$ cat src/rtl/cpu_pkg.sv
// Shared CPU definitions for the register file and its helpers.
//   REG_ADDR_W  : default register address width
//   REG_DATA_W  : default register data width
//   REG_ZERO    : address of the hardwired-zero register
//   clr_state_t : bulk-clear sequencer states
package cpu_pkg;

  localparam int REG_ADDR_W = 5;
  localparam int REG_DATA_W = 32;
  localparam logic [REG_ADDR_W-1:0] REG_ZERO = '0;

  typedef enum logic [1:0] {
    IDLE,
    CLEAR,
    DONE
  } clr_state_t;

endpackage

$ cat src/rtl/regfile_scoreboard.sv
// Pending-write scoreboard for decode-stage hazard detection.
// One bit per register marks an issued-but-not-written-back producer.
// Ports:
//   clk, rst_n        : clock, async active-low reset
//   idle_i            : clear engine idle; updates and outputs only live here
//   clear_all_i       : drop every pending bit (clear engine entry)
//   wr_en_i/wr_addr_i : writeback, resolves a pending bit
//   iss_en_i/iss_addr_i : issue, marks a destination pending
//   rd_addr_i         : packed read addresses, one per read port
//   rd_pending_o      : per-port hazard flag
module regfile_scoreboard
  import cpu_pkg::*;
#(
  parameter int ADDR_W = REG_ADDR_W,
  parameter int NUM_RD = 2
) (
  input  logic                     clk,
  input  logic                     rst_n,
  input  logic                     idle_i,
  input  logic                     clear_all_i,
  input  logic                     wr_en_i,
  input  logic [ADDR_W-1:0]        wr_addr_i,
  input  logic                     iss_en_i,
  input  logic [ADDR_W-1:0]        iss_addr_i,
  input  logic [NUM_RD*ADDR_W-1:0] rd_addr_i,
  output logic [NUM_RD-1:0]        rd_pending_o
);

  localparam int DEPTH = 1 << ADDR_W;
  localparam logic [ADDR_W-1:0] ZERO_A = ADDR_W'(REG_ZERO);

  logic [DEPTH-1:0] pending_q;
  logic [DEPTH-1:0] pending_d;

  // Clear is applied before set so that a producer issued in the same cycle
  // as the writeback of an older producer stays pending.
  always_comb begin
    pending_d = pending_q;
    if (clear_all_i) begin
      pending_d = '0;
    end else if (idle_i) begin
      if (wr_en_i) pending_d[wr_addr_i] = 1'b0;
      if (iss_en_i) pending_d[iss_addr_i] = 1'b1;
    end
    pending_d[ZERO_A] = 1'b0;
  end

  always_ff @(posedge clk or negedge rst_n) begin
    if (!rst_n) pending_q <= '0;
    else        pending_q <= pending_d;
  end

  // A same-cycle writeback to the read address resolves the hazard because
  // the bypass supplies the data.
  for (genvar gi = 0; gi < NUM_RD; gi++) begin : g_rdpend
    logic [ADDR_W-1:0] rdA;
    assign rdA = rd_addr_i[gi*ADDR_W +: ADDR_W];
    assign rd_pending_o[gi] = idle_i && pending_q[rdA] &&
                              !(wr_en_i && (wr_addr_i == rdA));
  end

endmodule

$ cat src/rtl/regfile_sb.sv
// Integer register file for the pipelined MIPS core.
// NUM_RD combinational read ports with write bypass, one clocked write port,
// hardwired-zero register 0, pending-write scoreboard and a bulk-clear engine.
// Ports:
//   clk, rst_n           : clock, async active-low reset
//   rd_addr / rd_data    : packed read addresses / combinational read data
//   rd_pending           : per-port outstanding-producer flag
//   wr_en/wr_addr/wr_data: writeback port
//   iss_en/iss_addr      : issue port, marks destination pending
//   clr_req              : start bulk clear (honoured in IDLE only)
//   clr_busy / clr_done  : clear in progress / one-cycle completion pulse
module regfile_sb
  import cpu_pkg::*;
#(
  parameter int DATA_W = REG_DATA_W,
  parameter int ADDR_W = REG_ADDR_W,
  parameter int NUM_RD = 2
) (
  input  logic                     clk,
  input  logic                     rst_n,
  input  logic [NUM_RD*ADDR_W-1:0] rd_addr,
  output logic [NUM_RD*DATA_W-1:0] rd_data,
  output logic [NUM_RD-1:0]        rd_pending,
  input  logic                     wr_en,
  input  logic [ADDR_W-1:0]        wr_addr,
  input  logic [DATA_W-1:0]        wr_data,
  input  logic                     iss_en,
  input  logic [ADDR_W-1:0]        iss_addr,
  input  logic                     clr_req,
  output logic                     clr_busy,
  output logic                     clr_done
);

  localparam int DEPTH = 1 << ADDR_W;
  localparam logic [ADDR_W-1:0] ZERO_A = ADDR_W'(REG_ZERO);
  localparam logic [ADDR_W-1:0] LAST_A = '1;

  logic [DATA_W-1:0] mem_q [DEPTH];
  clr_state_t        state_q, state_d;
  logic [ADDR_W-1:0] cnt_q, cnt_d;
  logic              idle;
  logic              clrStart;

  assign idle     = (state_q == IDLE);
  assign clrStart = idle && clr_req;

  // Clear sequencer state register.
  always_ff @(posedge clk or negedge rst_n) begin
    if (!rst_n) begin
      state_q <= IDLE;
      cnt_q   <= '0;
    end else begin
      state_q <= state_d;
      cnt_q   <= cnt_d;
    end
  end

  // Next state: register 0 is skipped, so the sweep covers 1..DEPTH-1 and the
  // counter stops at all-ones instead of wrapping.
  always_comb begin
    state_d = state_q;
    cnt_d   = cnt_q;
    case (state_q)
      IDLE: begin
        if (clr_req) begin
          state_d = CLEAR;
          cnt_d   = ADDR_W'(1);
        end
      end
      CLEAR: begin
        if (cnt_q == LAST_A) state_d = DONE;
        else                 cnt_d   = cnt_q + 1'b1;
      end
      DONE:    state_d = IDLE;
      default: state_d = IDLE;
    endcase
  end

  // Status outputs.
  always_comb begin
    clr_busy = (state_q != IDLE);
    clr_done = (state_q == DONE);
  end

  // Storage. Writeback only lands in IDLE; the clear engine owns the array
  // otherwise. A write on the clr_req edge is still performed.
  always_ff @(posedge clk or negedge rst_n) begin
    if (!rst_n) begin
      for (int i = 0; i < DEPTH; i++) mem_q[i] <= '0;
    end else if (idle) begin
      if (wr_en && (wr_addr != ZERO_A)) mem_q[wr_addr] <= wr_data;
    end else if (state_q == CLEAR) begin
      mem_q[cnt_q] <= '0;
    end
  end

  // Read ports with same-cycle bypass, disabled while the clear is running.
  for (genvar gi = 0; gi < NUM_RD; gi++) begin : g_rd
    logic [ADDR_W-1:0] rdA;
    assign rdA = rd_addr[gi*ADDR_W +: ADDR_W];
    always_comb begin
      if (rdA == ZERO_A)
        rd_data[gi*DATA_W +: DATA_W] = '0;
      else if (idle && wr_en && (wr_addr == rdA))
        rd_data[gi*DATA_W +: DATA_W] = wr_data;
      else
        rd_data[gi*DATA_W +: DATA_W] = mem_q[rdA];
    end
  end

  regfile_scoreboard #(
    .ADDR_W(ADDR_W),
    .NUM_RD(NUM_RD)
  ) u_scoreboard (
    .clk          (clk),
    .rst_n        (rst_n),
    .idle_i       (idle),
    .clear_all_i  (clrStart),
    .wr_en_i      (wr_en),
    .wr_addr_i    (wr_addr),
    .iss_en_i     (iss_en),
    .iss_addr_i   (iss_addr),
    .rd_addr_i    (rd_addr),
    .rd_pending_o (rd_pending)
  );

endmodule

$ cat config.mk
export PLATFORM = ihp-sg13g2
export DESIGN_NAME = regfile_sb
export DESIGN_NICKNAME = d
export VERILOG_FILES = /design/src/rtl/cpu_pkg.sv /design/src/rtl/regfile_scoreboard.sv /design/src/rtl/regfile_sb.sv
export SDC_FILE = /design/constraint.sdc
export NUM_CORES = 2
export LEC_CHECK = 0
export ABC_AREA = 1
export BUFFER_PORTS_ARGS = -buffer_cell sg13g2_buf_1
export CAP_MARGIN = 20
export CORE_MARGIN = 30
export CORE_UTILIZATION = 31
export DETAILED_ROUTE_END_ITERATION = 8
export PLACE_DENSITY = 0.47
export SLEW_MARGIN = 20
export SYNTH_ARGS = -nofsm -noshare
export SYNTH_HDL_FRONTEND = slang
export SYNTH_SLANG_ARGS = --single-unit
$ cat constraint.sdc
create_clock -name clk -period 2.41 [get_ports clk]
set_input_delay 0.3615 -clock clk [delete_from_list [all_inputs] [get_ports clk]]
set_output_delay 0.3615 -clock clk [all_outputs]
set_load 0.005 [all_outputs]
==> key figures <==
Status
  • Status: finished with violations
  • Failing checks: max-fanout violations

Layout
  • Layout area overhead: 12.94%
  • Layout Cells excl Fill: ~10000
  • Share of cells above drive strength 1: 0.1063
  • Commonest non-fill, non-tap cells in the layout: 2060 x nand2_1, 1765 x o21ai_1, 1095 x buf_1
  • Layout net count: 10330
  • Final Core Density: 0.3520
  • Most common cell after layout, fill and taps aside: nand2_1

Power
  • Leak: 16.45 uW
  • Total power: 58160 uW
  • PD cells: 422.9 nW/um^2
  • VDD IR-drop max: 13.64 mV

Clocking
  • Bufs on Longest Clock Path: 4
  • CTS H-tree lvls: 5
  • CTS clock-pin slew for the worst setup and hold paths: about 0.02 ns
  • Clk sink count: 1062
  • Worst skew pair latency: approximately 0.46 ns
  • Post-cts hold buffer count: 0
  • Root Buffer: buf_16
  • CTS tree: built
  • TritonCTS Buffers: 182

Synth
  • Flops & latches, synth: 1062
  • Synth top area share: 0.4273
  • Top area cells in the synthesized netlist: dfrbpq_1 43%, o21ai_1 13%, nand2_1 12%
  • Netlist Area Pre-Place: 121800 um^2
  • Post-synthesis sequential area ratio: 0.4273
  • Synthesized instance count: between 9000 and 10000
  • Synth area leader: dfrbpq_1
  • Synth Net Count: 9146
  • Syn avg cell area: ~13 um^2
  • Yosys cell types: 29
  • YS warnings: 1

STA
  • Rel. slew slack: 0.5623
  • Fin crit period: 2.372 ns
  • Worst-Margin Slew: 1.097 ns
  • Max-fanout violation count: 2
  • Max frequency: 421.6 MHz
  • Worst clock skew: 0.01745 ns
  • Final setup violation count: 0
  • Ratio of final minimum period to clock period: 0.9841
  • Unrepaired setup endpoints after global routing: true
  • WHS: between 0.2 and 0.25 ns
  • Post-route setup slack: about 0.038 ns
  • Endpoints failing hold: 0
  • Max-slew violations: 0

Route
  • Via density: approximately 7
  • Residual DRC: 0
  • Antenna Violating Nets Remaining: 0
  • Routed wire length: 466100 um
  • Router iterations before antenna repair: 5
  • Routed via count: 71080
  • Initial drt markers: about 5900
  • Routed WL per cell: around 45 um

GRT
  • Overflow after GRT: 0
  • Total GRT Usage: 0.1229
  • Vias in the first global route: slightly below 70000
  • Initial antenna violation count: 12
  • First-pass GRT wire length: 631200 um
  • Largest net degree at the start of global routing: 17

Place
  • DP Wirelength: around 360000 um
  • RD Place Congestion: 0.5392
  • Port Buffers: 124
  • Dpl cells: between 10000 and 15000
  • Pre-CTS WS: -0.2209 ns

Floorplan
  • Vert. Die Dim: 686.7 um
  • Site Rows: 165
  • Tap cells: 0
  • I/O pins: 125
  • Die area: 471600 um^2
  • Total core area: 390700 um^2
  • Chip Width: 686.7 um
  • Initial Utilization: 0.3117

Setup path
  • CP Max Fanout: 8
  • WP data arrival: around 2 ns
  • Setup slack, reg-to-reg: ~0.16 ns
  • R2R Path End: mem_q[951]
  • Setup crit start kind: input port
  • FF-to-FF path depth: 6
  • CP required: 2.05 ns
  • Critical path type: input port to output port
  • Critical Path End Type: output port
  • Worst r2r src: cnt_q[1]

Worst hold path
  • Class of the worst hold path: input port to asynchronous set/reset pin

Run
  • Max-cap viol count: 0
-- repair_timing --
action	in CTS	in global routing
endpoints found under the setup margin	21	64
pin swaps	1	7
endpoints found under the hold margin	0	0
setup buffers	0	2
resized for setup	23	76
-- kinds of logic (layout without fill, tap and decap cells) --
group | after synthesis | in the layout | synth area share
flops | 1062 | 1062 | 0.4273
buf+inv | 1982 | 3173 | 0.1539
other cells | 0 | 3 | 0
xor+xnor | 2 | 2 | 0.0002384
simple gates | 3305 | 3305 | 0.2138
compound gates | 2738 | 2738 | 0.2047
-- final cells by class --
type / instances / area [um^2]
diodes: 3 / 16.33
inverters: 1096 / 6018
fillers: 25920 / 253200
repair buffers: 1889 / 19820
clock buffers: 187 / 8482
multi-input cells: 6045 / 51150
clock inverters: 1 / 7.258
flip-flops and latches: 1062 / 52030
-- where the power goes --
| group | switching [uW] | internal [uW] |
|---|---|---|
| sequential | 704 | 26400 |
| clock | 6180 | 11300 |
| combinational | 9800 | 3750 |
-- cell usage after synthesis (all sizes together) --
cell,instances
nor2b,50
nor3,61
a221oi,13
a21oi,952
xnor2,2
buf,886
nand3,780
nor4,2
nand4,11
dfrbpq,1062
inv,1096
nor2,266
a22oi,8
nand3b,4
nand2b,5
nand2,2079
and3,47
o21ai,1765
-- worst max-delay path, stage by stage --
cell and delay [ns]:
buf_1 0.07, buf_8 0.09, inv_2 0.06, buf_4 0.15, nand2_1 0.07, a221oi_1 0.23, nand3_1 0.16, buf_1 0.11
buf_4 0.11, o21ai_1 0.19, buf_2 0.13, a21oi_1 0.05, buf_2 0.13, buf_1 0.08
-- through the flow --
step | instance area (um^2) | setup TNS [ns]
2_1_floorplan | 121800 | 0
3_3_place_gp | 128600 | -10.63
3_5_place_dp | 128600 | -9.268
4_1_cts | 137200 | -0.07669
5_1_grt | 137500 | -0.07458
6_report | 137500 | 0
-- state kept, by name (all words and copies together) (netlist names) --
| register | cells |
|---|---|
| state_q | 2 |
| u_scoreboard.pending_q | 31 |
| cnt_q | 5 |
| mem_q | 1024 |
-- routing by layer --
layer | share of wire | wire [um] | vias to the layer above | track usage
Metal1 | - | - | 32740 | -
Metal2 | 0.44 | 202900 | 34550 | 0.2660
Metal3 | 0.48 | 224900 | 3602 | 0.2166
Metal4 | 0.077 | 35680 | 190 | 0.01277
Metal5 | 0.0056 | 2599 | - | 0.001035
-- how the worst max path moves through the flow --
stage	from	endpoint	slack, ns	cells past startpoint
after floorplan	rd_addr[1]	rd_data[10]	0.84	11
final	rd_addr[2]	rd_data[0]	0.04	14
after global routing	rd_addr[2]	rd_data[4]	-0.03	13
after global placement	rd_addr[2]	rd_data[11]	-0.25	15
after CTS	rd_addr[2]	rd_data[11]	-0.05	15
after detailed placement	wr_addr[0]	mem_q[951]	-0.22	10
(Power assumes the default switching activity.)
